### config.mk
export PLATFORM = asap7
export DESIGN_NAME = npu_mem_arbiter
export DESIGN_NICKNAME = d
export VERILOG_FILES = /design/src/rtl/npu_mem_arbiter.sv
export SDC_FILE = /design/constraint.sdc
export NUM_CORES = 1
export LEC_CHECK = 0
export BUFFER_PORTS_ARGS = -buffer_cell BUFx4_ASAP7_75t_R
export CAP_MARGIN = 5
export CORE_ASPECT_RATIO = 1.5
export CORE_MARGIN = 1.2
export CORE_UTILIZATION = 40
export CORNER = TC
export DETAILED_ROUTE_END_ITERATION = 8
export PLACE_DENSITY = 0.76
export SETUP_SLACK_MARGIN = 40.0
export SLEW_MARGIN = 10
export SYNTH_ARGS = -nofsm -noshare
export SYNTH_HDL_FRONTEND = slang
export SYNTH_SLANG_ARGS = --single-unit
### constraint.sdc
# times in ps, capacitances in fF
create_clock -name clk_i -period 450 [get_ports clk_i]
set_clock_uncertainty 15 [all_clocks]
set_input_delay 45 -clock clk_i [delete_from_list [all_inputs] [get_ports clk_i]]
set_output_delay 45 -clock clk_i [all_outputs]
set_load 5 [all_outputs]
### src/rtl/npu_mem_arbiter.sv
// npu_mem_arbiter
// Shares the single-port NPU SRAM between the host bus (H) and the compute
// engine (E). At most one memory access per cycle. A requester may keep
// ownership for a short locked burst of up to MaxBurst beats. Ties in IDLE
// are broken round-robin.
//
// Build option: define NPU_ARB_HOST_PRIO_EN for fixed host priority on ties.
// Locked bursts and the MaxBurst cap still apply in that build.
//
// Debug: dbg_state_o exposes the FSM state (0=IDLE, 1=OWN_H, 2=OWN_E).
//
// Handshake (identical on the H and E ports):
//   x_req_i is the valid of one beat.
//   x_lock_i, x_wen_i, x_addr_i and x_wdata_i are held stable while
//   x_req_i=1 and x_gnt_o=0.
//   The beat transfers in the cycle where x_req_i && x_gnt_o. That same cycle
//   drives mem_cen_o together with the owner's wen/addr/wdata.
//   x_gnt_o is combinational from the FSM state and the requests.
//   A read granted in cycle N returns x_rvalid_o=1 with x_rdata_o in N+1.
module npu_mem_arbiter #(
  parameter int DWidth   = 32,
  parameter int MaxBurst = 8
) (
  input  logic              clk_i,
  input  logic              rst_ni,
  input  logic              h_req_i,
  input  logic              h_lock_i,
  input  logic              h_wen_i,
  input  logic [DWidth-1:0] h_addr_i,
  input  logic [DWidth-1:0] h_wdata_i,
  output logic              h_gnt_o,
  output logic              h_rvalid_o,
  output logic [DWidth-1:0] h_rdata_o,
  input  logic              e_req_i,
  input  logic              e_lock_i,
  input  logic              e_wen_i,
  input  logic [DWidth-1:0] e_addr_i,
  input  logic [DWidth-1:0] e_wdata_i,
  output logic              e_gnt_o,
  output logic              e_rvalid_o,
  output logic [DWidth-1:0] e_rdata_o,
  output logic              mem_cen_o,
  output logic              mem_wen_o,
  output logic [DWidth-1:0] mem_addr_o,
  output logic [DWidth-1:0] mem_wdata_o,
  input  logic [DWidth-1:0] mem_rdata_i,
  output logic [1:0]        dbg_state_o
);

  localparam int              CntW    = $clog2(MaxBurst + 1);
  localparam bit              BurstEn = (MaxBurst > 1);
  localparam logic [CntW-1:0] CntOne  = CntW'(1);
  localparam logic [CntW-1:0] CntMax  = CntW'(MaxBurst);

  typedef enum logic [1:0] {
    IDLE  = 2'd0,
    OWN_H = 2'd1,
    OWN_E = 2'd2
  } state_e;

  state_e            state_q, state_d;
  logic [CntW-1:0]   burst_q, burst_d, burst_inc;
  logic              gnt_h, gnt_e;
  logic              h_wins_tie;
  logic              h_rvalid_q, e_rvalid_q;
  logic [DWidth-1:0] h_rdata_q, e_rdata_q;

`ifdef NPU_ARB_HOST_PRIO_EN
  // Fixed priority: the host always wins a tie in IDLE.
  assign h_wins_tie = 1'b1;
`else
  // last_e_q remembers the most recent owner. Reset value E lets H win the
  // first tie.
  logic last_e_q;

  // Track the last granted requester. Leaving OWN_x never changes it, because
  // entering OWN_x already recorded x.
  always_ff @(posedge clk_i) begin
    if (!rst_ni) begin
      last_e_q <= 1'b1;
    end else if (gnt_e) begin
      last_e_q <= 1'b1;
    end else if (gnt_h) begin
      last_e_q <= 1'b0;
    end
  end

  assign h_wins_tie = last_e_q;
`endif

  // FSM state register: ownership and burst beat count.
  always_ff @(posedge clk_i) begin
    if (!rst_ni) begin
      state_q <= IDLE;
      burst_q <= '0;
    end else begin
      state_q <= state_d;
      burst_q <= burst_d;
    end
  end

  // Next-state logic. Ownership ends on an unlocked beat, on the capped beat,
  // or when the owner stops requesting.
  always_comb begin
    state_d   = state_q;
    burst_d   = burst_q;
    burst_inc = burst_q + CntOne;
    unique case (state_q)
      IDLE: begin
        if (gnt_h && h_lock_i && BurstEn) begin
          state_d = OWN_H;
          burst_d = CntOne;
        end else if (gnt_e && e_lock_i && BurstEn) begin
          state_d = OWN_E;
          burst_d = CntOne;
        end
      end
      OWN_H: begin
        if (!h_req_i || !h_lock_i || (burst_inc == CntMax)) begin
          state_d = IDLE;
          burst_d = '0;
        end else begin
          burst_d = burst_inc;
        end
      end
      OWN_E: begin
        if (!e_req_i || !e_lock_i || (burst_inc == CntMax)) begin
          state_d = IDLE;
          burst_d = '0;
        end else begin
          burst_d = burst_inc;
        end
      end
      default: begin
        state_d = IDLE;
        burst_d = '0;
      end
    endcase
  end

  // Grant decision and memory port mux. Nothing is granted while reset is held.
  always_comb begin
    gnt_h       = 1'b0;
    gnt_e       = 1'b0;
    mem_wen_o   = 1'b0;
    mem_addr_o  = '0;
    mem_wdata_o = '0;
    if (rst_ni) begin
      unique case (state_q)
        OWN_H: gnt_h = h_req_i;
        OWN_E: gnt_e = e_req_i;
        default: begin
          if (h_req_i && e_req_i) begin
            gnt_h = h_wins_tie;
            gnt_e = !h_wins_tie;
          end else begin
            gnt_h = h_req_i;
            gnt_e = e_req_i;
          end
        end
      endcase
    end
    if (gnt_h) begin
      mem_wen_o   = h_wen_i;
      mem_addr_o  = h_addr_i;
      mem_wdata_o = h_wdata_i;
    end else if (gnt_e) begin
      mem_wen_o   = e_wen_i;
      mem_addr_o  = e_addr_i;
      mem_wdata_o = e_wdata_i;
    end
    mem_cen_o = gnt_h | gnt_e;
  end

  // Read return path. rvalid follows a granted read by one cycle. The memory
  // data is passed through in that cycle and captured so rdata holds afterwards.
  always_ff @(posedge clk_i) begin
    if (!rst_ni) begin
      h_rvalid_q <= 1'b0;
      e_rvalid_q <= 1'b0;
      h_rdata_q  <= '0;
      e_rdata_q  <= '0;
    end else begin
      h_rvalid_q <= gnt_h && !h_wen_i;
      e_rvalid_q <= gnt_e && !e_wen_i;
      if (h_rvalid_q) h_rdata_q <= mem_rdata_i;
      if (e_rvalid_q) e_rdata_q <= mem_rdata_i;
    end
  end

  assign h_gnt_o     = gnt_h;
  assign e_gnt_o     = gnt_e;
  assign h_rvalid_o  = h_rvalid_q;
  assign e_rvalid_o  = e_rvalid_q;
  assign h_rdata_o   = h_rvalid_q ? mem_rdata_i : h_rdata_q;
  assign e_rdata_o   = e_rvalid_q ? mem_rdata_i : e_rdata_q;
  assign dbg_state_o = state_q;

endmodule

### Yosys cells after proc, flatten, opt, wreduce, memory -nomap -nowiden

Cells that the tools add are included.

* register bits: 73
* input port bits: 168
* output and inout bits: 136
* word-level logic and storage cells: 59

* add/subtract/negate cells: 1
* equality and inequality tests: 6
* multiplexer cells: 24
* bitwise logic cells: 2
* reduce and logical (&&, ||, !) cells: 19

Operators with widths (count)
* $mux W32: 6
* $mux W4: 4
* $pmux W4 S3: 1
* $mux W2: 4
* $logic_not A1 Y1: 7
* $mux W1: 6
* $pmux W2 S3: 1
* $logic_and A1 B1 Y1: 5
* $add A4 B1 Y4 const B: 1
* $eq A4 B4 Y1 const B: 1
* $logic_or A1 B1 Y1: 4
* $ne A2 B2 Y1 const B: 2
* $pmux W1 S2: 2
* $ne A3 B3 Y1 const B: 1
* $reduce_and A3 Y1: 1
* $eq A2 B1 Y1 const B: 1
* $eq A2 B2 Y1 const B: 1
* $logic_not A2 Y1: 1
* $reduce_or A2 Y1: 1
* $not A1 Y1: 1
* $or A1 B1 Y1: 1

### Depth between registers and ports, before layout

Gate-level depths: netlist of run 1.

* word-level depth: 8
* gate-level depth with buffers: 7
* depth with buffers taken out: 5

### Least setup slack after synthesis of run 1

No wires, ideal clock.

* kind: register to output
* from: register state_q[1], in the netlist dbg_state_o[1]
* to: output port mem_addr_o[13]
* arrival time: 233.3 ps
* slack: 156.7 ps
* cell stages (with the launch flop): 7
* buffers on the path: 2
* cells stage by stage: DFFHQNx1 -> INVx2 -> MAJx2 -> AND3x4 -> BUFx6f -> BUFx4f -> AO22x2

* word-level cells in the longest chain between the ends: 5
* elaborated cells between the ends (all ways): 8

RTL lines
* start, declared: line 61 `state_e state_q, state_d;`
* start signal, assigned: line 97 `state_q <= state_d;`
* $eq A2 B2 Y1 or $eq A2 B1 Y1 (tied branches): line 149 `unique case (state_q)`
* $pmux W1 S2: line 149
* $mux W1: line 148 `if (rst_ni) begin`
* $mux W32: line 167 `end else if (gnt_e) begin`
* $mux W32 (*): line 163 `if (gnt_h) begin`
* end, declared: line 44 `output logic [DWidth-1:0] mem_addr_o,`

Mark *: on every way between the ends. The rest lies on a longest branch, timed or not.

### Worst setup path in the final report of run 1

* from: register last_e_q, in the netlist h_wins_tie
* to: output port mem_wdata_o[18]

* word-level cells in the longest chain between the ends: 6
* elaborated cells between the ends (all ways): 9

RTL lines
* start, declared: line 74 `logic last_e_q;`
* start signal, assigned: line 80 `last_e_q <= 1'b1;`
* start signal, assigned: line 82 `last_e_q <= 1'b1;`
* start signal, assigned: line 84 `last_e_q <= 1'b0;`
* $logic_not A1 Y1: line 155 `gnt_e = !h_wins_tie;`
* $mux W1: line 153 `if (h_req_i && e_req_i) begin`
* $pmux W1 S2: line 149
* $mux W1: line 148
* $mux W32: line 167
* $mux W32 (*): line 163
* end, declared: line 45 `output logic [DWidth-1:0] mem_wdata_o,`

Marked as above.

==> summary.txt, run 1 <==
Die
  – Row count: 53
  – Initial Util: 41.1%
  – DIE AREA: 206 µm²
  – Core area: 138 µm²
  – I/O pins: 304
  – Die H: 17.0 µm
  – Die Span X: 12.1 µm

Final layout
  – Diode count: 0
  – Share of cells above drive strength 1: 60.8%
  – P&R area growth vs syn: 60.8%
  – Design Area, Final: 91.5 µm²
  – Commonest non-fill, non-tap cell in the layout: BUFx4
  – Final net count: 878
  – Commonest cells after routing, fill and taps aside: 312 x BUFx4, 72 x DFFHQNx1, 67 x NAND2x1, 67 x AND2x2, 66 x OAI21x1

Min path
  – Hold/Removal Path Class: in2reg
  – Hold path depth: 3

Route
  – Final ANT Viol Nets: 0
  – Via count: 5,215
  – Drt drc: 0
  – Initial detailed-routing violation count: 83
  – M4 WL: 371 µm
  – M2 WL: 632 µm
  – M3 Routed Length: 832 µm
  – Final wirelength: 1.94 mm
  – Routed len/inst: 2.36 µm
  – Vias per inst: 6.35
  – TritonRoute pass-1 iters: 3

CTS
  – Clock buffer depth: 2
  – H-tree depth: 3
  – CTS root buf: BUFx4
  – Clk slew on worst S/H paths: 23 ps
  – CTS Sinks: 73
  – CTS Buf Count: 9
  – CTS tree: built
  – Worst-skew pair later-pin latency: 63 ps

Yosys
  – Yosys Warn Count: 1
  – Yosys cell types: 29
  – Synth Area per Inst: 0.135 µm²
  – Post-Syn Nets: 589
  – Post-Synthesis Cell Area: 56.9 µm²
  – Seq/Total Area, Yosys: 37.4%
  – Seq cells post-synth: 73
  – Synthesized instance count: 421

Timing
  – Final Max Tran Viols: 0
  – Post-route clock period utilization: 84.9%
  – Hold Fails Final Rpt: 0
  – Actual slew at the worst max-slew pin: 163 ps
  – TNS Setup: 0 ps
  – Final setup viols: 0
  – FMAX: 2.62 GHz
  – Hold_ws: 9.46 ps
  – Max-slew headroom: 48.9%
  – RSZ-0062 raised after global routing: no
  – Final min period: 382 ps
  – Final WS setup: 67.9 ps

Worst setup path
  – Setup CP Type: reg2out
  – Crit path capture type: output pin
  – CP max-delay cell: DFFHQNx1
  – Peak fanout along the critical path: 34
  – Slowest stage delay, CP: 69 ps
  – CP Depth: 6
  – Largest delay share family, worst path: flip-flops
  – CP cell instances: INVx3 > NAND2x2 > MAJx2 > AND3x4 > AO22x1 > BUFx4
  – Reg2Reg Depth: 5
  – Worst Path Arrival: 322 ps
  – Worst Path Buf+Inv: 2
  – Required time worst endpoint: 390 ps
  – Worst setup SP type: flop

Pwr
  – PwrDens: 6700 mW/mm²
  – Peak VDD IR: 0.00310 V
  – LEAKAGE: 100 nW
  – Overall Power: 0.613 mW

Global route
  – First-pass GRT wire length: 2.88 mm
  – Pin count of the biggest net entering global routing: 69
  – Grt peak-use layer: M2
  – Remaining global-route overflow: 0
  – GRT Total Usage: 11.2%
  – M2 usage: 20.9%
  – M4 Use GR: 10.6%
  – GR Layer Usage M3: 20.3%
  – Number of global-route vias before repair: 5,132

Place
  – GP Congestion: 0.701
  – Post-detail-place hpwl: 1.63 mm
  – Dpl cell area: 88.3 µm²
  – IO buf count: 303
  – Setup WS pre-CTS: 112 ps

Job
  – Max Cap Viol: 0

Status
  – Outcome: finished clean
==> final cells by class <==
type	count	area [µm²]
flip-flops and latches	73	21.3
multi-input cells	299	32.0
fillers	747	46.8
inverters	13	0.656
clock inverters	1	0.0729
clock buffers	15	2.29
repair buffers	314	32.1
well taps	106	3.09
==> cell usage after synthesis (all sizes together) <==
library cell  count  area (µm²)
OR3               2       0.175
MAJ               1       0.131
OA22              1       0.146
AND2             67        5.86
OAI21            66        7.70
AND3              8       0.831
AND4              3       0.306
NAND3             1       0.160
OA21              1       0.102
NAND2            68        6.01
NOR2              1       0.146
INV              13       0.627
BUF              37        3.21
AO21              7       0.612
DFFHQN           73        21.3
AO22             65        8.82
OR2               3       0.262
AO221             1       0.146
AO32              2       0.233
AO33              1       0.146
==> worst min-delay path, stage by stage <==
cell     delay, ps
BUFx2           13
BUFx4           31
NAND2x1         11
==> per-stage QoR <==
step	instances	util, %
floorplan	421	-
global placement	797	63.8
detailed placement	797	63.8
CTS	817	65.7
global route	821	66.2
finish	821	66.2
==> cell families (layout without fill, tap and decap cells) <==
| logic type | after synthesis | in the layout | synth area share (%) |
|---|---|---|---|
| and+or+nand+nor | 153 | 154 | 24.2 |
| AOI/OAI and AO/OA | 144 | 144 | 31.5 |
| DFF | 73 | 73 | 37.4 |
| buffers and inverters | 50 | 343 | 6.74 |
| adders and majority gates | 1 | 1 | 0.231 |
==> final timing paths <==
check | from | endpoint | slack [ps]
max | h_wins_tie | mem_wdata_o[18] | 68
min | rst_ni | h_wins_tie | 9
max reg2reg | e_rvalid_o | e_rdata_q[5] | 200
min reg2reg | burst_q[3] | burst_q[3] | 45
==> flip-flops by register name, indices dropped and copies added, names as in the netlist <==
signal / count
e_rdata_q: 32
dbg_state_o: 2
burst_q: 4
e_rvalid_o: 1
h_rvalid_o: 1
h_wins_tie: 1
h_rdata_q: 32
==> timing repair <==
item | 4_1_cts | 5_1_grt
setup endpoints to repair | 4 | 65
cloned | 0 | 1
gates resized for setup | 1 | 3
pin swaps | 0 | 1
hold buffers | 4 | 0
hold endpoints to repair | 4 | 0
setup buffers | 0 | 3
==> per-layer routing <==
metal | share of wire, % | vias up
M1 | - | 2033
M4 | 19 | 106
M7 | 0 | -
M2 | 33 | 2640
M6 | 0 | 0
M5 | 5.4 | 0
M3 | 43 | 436
==> report_power, final <==
group | leakage [nW] | internal (mW) | switching, mW | total, mW
clock network | 3.23 | 0.0998 | 0.0677 | 0.168
logic | 80.8 | 0.115 | 0.120 | 0.236
registers | 16.2 | 0.204 | 0.00576 | 0.210
Note: power is estimated with default switching activity, not from simulation.
==> inputs of run 2 (changes only) <==
- clock period: 450 -> 360 ps (I/O delays scaled with it)
==> summary.txt, run 2 (synthesis gave the netlist of run 1 again) <==
Status
  – Outcome: complete, but fails checks
  – Failing checks: setup timing

Die
  – Row count: 53
  – Die Span X: 12.1 µm
  – Die H: 17.0 µm
  – DIE AREA: 206 µm²
  – Core area: 138 µm²
  – Initial Util: 41.1%
  – I/O pins: 304

Route
  – Vias per inst: 6.48
  – M2 WL: 694 µm
  – Final wirelength: 2.22 mm
  – Final ANT Viol Nets: 0
  – TritonRoute pass-1 iters: 3
  – M3 Routed Length: 1.04 mm
  – Routed len/inst: 2.53 µm
  – M4 WL: 375 µm
  – Via count: 5,666
  – Drt drc: 0
  – Initial detailed-routing violation count: 100

Worst setup path
  – Setup CP Type: reg2out
  – Peak fanout along the critical path: 9
  – Required time worst endpoint: 309 ps
  – Crit path capture type: output pin
  – Worst Path Arrival: 320 ps
  – Worst setup SP type: flop
  – Reg2Reg Depth: 7

Final layout
  – Design Area, Final: 102 µm²
  – Biggest regs: e_rdata_q (32), h_rdata_q (32), burst_q (4)
  – Filler cell count: 691
  – Share of cells above drive strength 1: 69.7%
  – P&R area growth vs syn: 79.7%
  – Final net count: 932
  – Diode count: 0
  – Commonest cells after routing, fill and taps aside: 244 x BUFx4, 74 x BUFx6f, 72 x DFFHQNx1
  – Commonest non-fill, non-tap cell in the layout: BUFx4

CTS
  – CTS Buf Count: 9
  – CTS root buf: BUFx4
  – Worst-skew pair later-pin latency: 63 ps
  – H-tree depth: 3
  – Clk slew on worst S/H paths: 24 ps
  – CTS tree: built
  – Clock buffer depth: 2
  – CTS Sinks: 73

Pwr
  – LEAKAGE: 122 nW
  – Peak VDD IR: 0.00436 V
  – PwrDens: 8140 mW/mm²

Timing
  – FMAX: 2.70 GHz
  – Actual slew at the worst max-slew pin: 131 ps
  – Final setup viols: 53
  – Final min period: 371 ps
  – RSZ-0062 raised after global routing: yes
  – Final Max Tran Viols: 0
  – Max-slew headroom: 59.0%
  – Hold Fails Final Rpt: 0
  – Final WS setup: -10.6 ps
  – Post-route clock period utilization: 103%

Global route
  – First-pass GRT wire length: 2.99 mm
  – Number of global-route vias before repair: 5,374
  – Pin count of the biggest net entering global routing: 58
  – Remaining global-route overflow: 0
  – GRT Total Usage: 11.8%

Min path
  – Hold/Removal Path Class: in2reg
  – Hold path depth: 4

Place
  – Post-detail-place hpwl: 1.65 mm
  – IO buf count: 303
  – Dpl cell area: 88.5 µm²
  – Setup WS pre-CTS: 33.5 ps
  – GP Congestion: 0.674

Job
  – Max Cap Viol: 0
run 2: cell count changes in the layout (fill, tap and decap cells not counted), moves of 2 or more:
cell	before	now
AND3x4	2	7
BUFx4f	1	4
NAND2x2	1	4
BUFx2	4	21
AND3x2	1	5
INVx4	0	2
BUFx6f	2	74
BUFx3	4	15
NAND2x1	67	64
BUFx4	312	244
AO22x1	45	1
BUFx12f	1	7
AO22x2	20	64
BUFx10	4	2
run 2: per-stage QoR:
step           hold WS (ps)  utilization [%]  cells  power, mW  setup TNS (ps)
6_report               2.55             73.9    875      0.832            -324
5_1_grt              0.0210             73.9    875      0.854           -1085
3_3_place_gp           44.4             64.0    799      0.564               0
2_1_floorplan          32.3                -    421      0.440               0
4_1_cts              0.0228             68.5    834      0.782           -55.4
3_5_place_dp           44.8             64.0    799      0.566               0
run 2: area by class of cell:
cell class                      count  area [µm²]  share of cell area (%)
Clock buffer                       12        1.91                    1.87
Clock inverter                      4       0.335                   0.328
Multi-Input combinational cell    309        34.4                    33.6
Tap cell                          106        3.09                    3.02
Inverter                           13       0.700                   0.684
Timing Repair Buffer              358        40.5                    39.6
Sequential cell                    73        21.3                    20.8
run 2: power breakdown:
group	internal (mW)	switching, mW	leakage, nW	total (mW)
sequential	0.255	0.00707	16.2	0.262
combinational	0.195	0.175	103	0.370
clock	0.110	0.0898	3.03	0.200
run 2: worst paths after layout:
| path | startpoint | to | slack [ps] |
|---|---|---|---|
| min reg2reg | burst_q[3] | burst_q[3] | 44 |
| min | mem_rdata_i[28] | h_rdata_q[28] | 3 |
| max | h_wins_tie | mem_addr_o[28] | -11 |
| max reg2reg | h_wins_tie | e_rvalid_o | 93 |
run 2: critical path, cell delays in order, from the launching register on:
cell and delay, ps:
DFFHQNx1 64, BUFx3 24, AO21x1 18, OA21x2 25, NOR2x2 18, BUFx6f 27, BUFx10 26, AO22x2 28
BUFx6f 20
run 2: timing repair:
| item | CTS | global route |
|---|---|---|
| setup buffers | 7 | 14 |
| hold buffers | 7 | 14 |
| pin swaps | 3 | 38 |
| setup endpoints to repair | 110 | 79 |
| gates resized for setup | 82 | 142 |
| gates cloned | 5 | 13 |
| endpoints found under the hold margin | 9 | 20 |
run 2: metal layers:
metal / GRT usage (%) / share of wire (%) / up-vias
M2: 21.2 / 31 / 2906
M7: 0 / 0 / -
M3: 22.9 / 47 / 486
M4: 10.5 / 17 / 113
M1: - / - / 2161
M5: 3.50 / 4.5 / 0
M6: 0 / 0 / 0
==> inputs of run 3 (changes only) <==
- BUFFER_PORTS_ARGS: -buffer_cell BUFx4_ASAP7_75t_R -> -buffer_cell BUFx2_ASAP7_75t_R
==> summary.txt, run 3 (synthesis gave the netlist of run 1 again) <==
Status
  – Outcome: complete, but fails checks
  – Failing checks: setup timing

Worst setup path
  – Crit path capture type: output pin
  – Worst Path Buf+Inv: 2
  – Largest delay share family, worst path: flip-flops
  – CP cell instances: AND3x1 > OA21x2 > NOR2x2 > BUFx12f > AO22x2 > BUFx6f
  – Peak fanout along the critical path: 30
  – Slowest stage delay, CP: 72 ps
  – Worst setup SP type: flop
  – Required time worst endpoint: 309 ps
  – CP max-delay cell: DFFHQNx1
  – Setup CP Type: reg2out
  – Worst Path Arrival: 312 ps

Timing
  – Final Max Tran Viols: 0
  – Actual slew at the worst max-slew pin: 135 ps
  – Post-route clock period utilization: 101%
  – Hold Fails Final Rpt: 0
  – FMAX: 2.76 GHz
  – Max-slew headroom: 57.9%
  – Final WS setup: -2.88 ps
  – Final min period: 363 ps
  – TNS Setup: -15.5 ps
  – Final setup viols: 16
  – RSZ-0062 raised after global routing: yes

Die
  – Row count: 53
  – Die H: 17.0 µm
  – DIE AREA: 206 µm²
  – Initial Util: 41.1%
  – I/O pins: 304
  – Core area: 138 µm²
  – Die Span X: 12.1 µm

Route
  – Final wirelength: 2.06 mm
  – Routed len/inst: 2.36 µm
  – Via count: 5,519
  – Drt drc: 0
  – Initial detailed-routing violation count: 119
  – TritonRoute pass-1 iters: 4
  – Vias per inst: 6.32
  – Final ANT Viol Nets: 0

Final layout
  – Diode count: 0
  – Final net count: 931
  – P&R area growth vs syn: 61.7%
  – Commonest non-fill, non-tap cell in the layout: BUFx2
  – Biggest regs: e_rdata_q (32), h_rdata_q (32), burst_q (4)
  – Share of cells above drive strength 1: 67.7%
  – Reg area: 21.3 µm²
  – Core Util, Final: 66.5%
  – Footprint of the multi-input gates: 33.9 µm²
  – Cell Count, Final, Fillers Out: 873
  – Filler cell count: 702
  – Commonest cells after routing, fill and taps aside: 275 x BUFx2, 72 x DFFHQNx1, 67 x NAND2x1, 67 x AND2x2, 66 x OAI21x1

CTS
  – CTS tree: built
  – Worst-skew pair later-pin latency: 63 ps
  – CTS Buf Count: 9
  – Clk slew on worst S/H paths: 25 ps
  – CTS root buf: BUFx4
  – H-tree depth: 3
  – CTS Sinks: 73
  – Clock buffer depth: 2

Global route
  – First-pass GRT wire length: 2.99 mm
  – Pin count of the biggest net entering global routing: 65
  – GRT Total Usage: 11.6%
  – Remaining global-route overflow: 0
  – Number of global-route vias before repair: 5,554

Min path
  – Hold/Removal Path Class: in2reg

Place
  – Cell count after placement: 801
  – GP Congestion: 0.636
  – Post-detail-place hpwl: 1.60 mm
  – IO buf count: 303

Pwr
  – LEAKAGE: 98.9 nW
  – PwrDens: 8220 mW/mm²
  – Peak VDD IR: 0.00429 V

Job
  – Max Cap Viol: 0
[run 3: cell types whose count changed in the layout (fill, tap and decap cells not counted), sizes merged]
cell	delta
CKINVDC	+1
INV	-1
BUF	-2
[run 3: per-layer routing]
layer	track usage, %	share of wire (%)	vias to the layer above	routed length, µm
M7	0	0	-	0
M6	0	0	0	0
M5	4.45	5.0	2	104
M4	10.2	18	114	375
M3	23.2	47	457	959
M2	19.2	30	2788	623
M1	-	-	2158	-
[run 3: final cells by class]
| class | instances | share of cell area [%] |
|---|---|---|
| Multi-Input combinational cell | 309 | 36.9 |
| Timing Repair Buffer | 357 | 33.6 |
| Sequential cell | 73 | 23.1 |
| Tap cell | 106 | 3.36 |
| Clock buffer | 11 | 1.70 |
| Inverter | 13 | 0.713 |
| Clock inverter | 4 | 0.634 |
[run 3: worst paths after layout]
path	slack, ps	end	cells past startpoint	from
max	-3	mem_addr_o[30]	6	h_wins_tie
min reg2reg	47	burst_q[3]	2	burst_q[3]
min	4	dbg_state_o[0]	3	h_lock_i
max reg2reg	101	e_rvalid_o	6	h_wins_tie
[run 3: per-stage QoR]
| stage | area, µm² | hold WS, ps | worst slack (ps) | power (mW) |
|---|---|---|---|---|
| 3_5_place_dp | 79.8 | 46.8 | 39.0 | 0.524 |
| 3_3_place_gp | 79.8 | 45.5 | 43.8 | 0.522 |
| 5_1_grt | 92.0 | 1.63 | -12.1 | 0.777 |
| 6_report | 92.0 | 3.82 | -2.88 | 0.756 |
| 4_1_cts | 90.2 | 0.471 | -1.75 | 0.746 |
| 2_1_floorplan | 56.9 | 32.3 | 75.7 | 0.440 |
[run 3: timing repair]
action,in CTS,in global routing
resized for setup,163,58
pin swaps,5,16
setup buffers,7,1
gates cloned,9,2
hold buffers,38,0
setup endpoints to repair,68,79
endpoints found under the hold margin,68,0
[run 3: power breakdown]
part           internal, mW  total (mW)  switching, mW
sequential            0.255       0.263        0.00760
clock                0.0904       0.181         0.0904
combinational         0.146       0.313          0.166
[run 3: worst reg2reg max path: stages (launching register included)]
cell	delay, ps
DFFHQNx1	72
INVx3	17
NAND2x2	18
MAJx2	45
AND3x4	42
BUFx6f	21
AND2x2	18
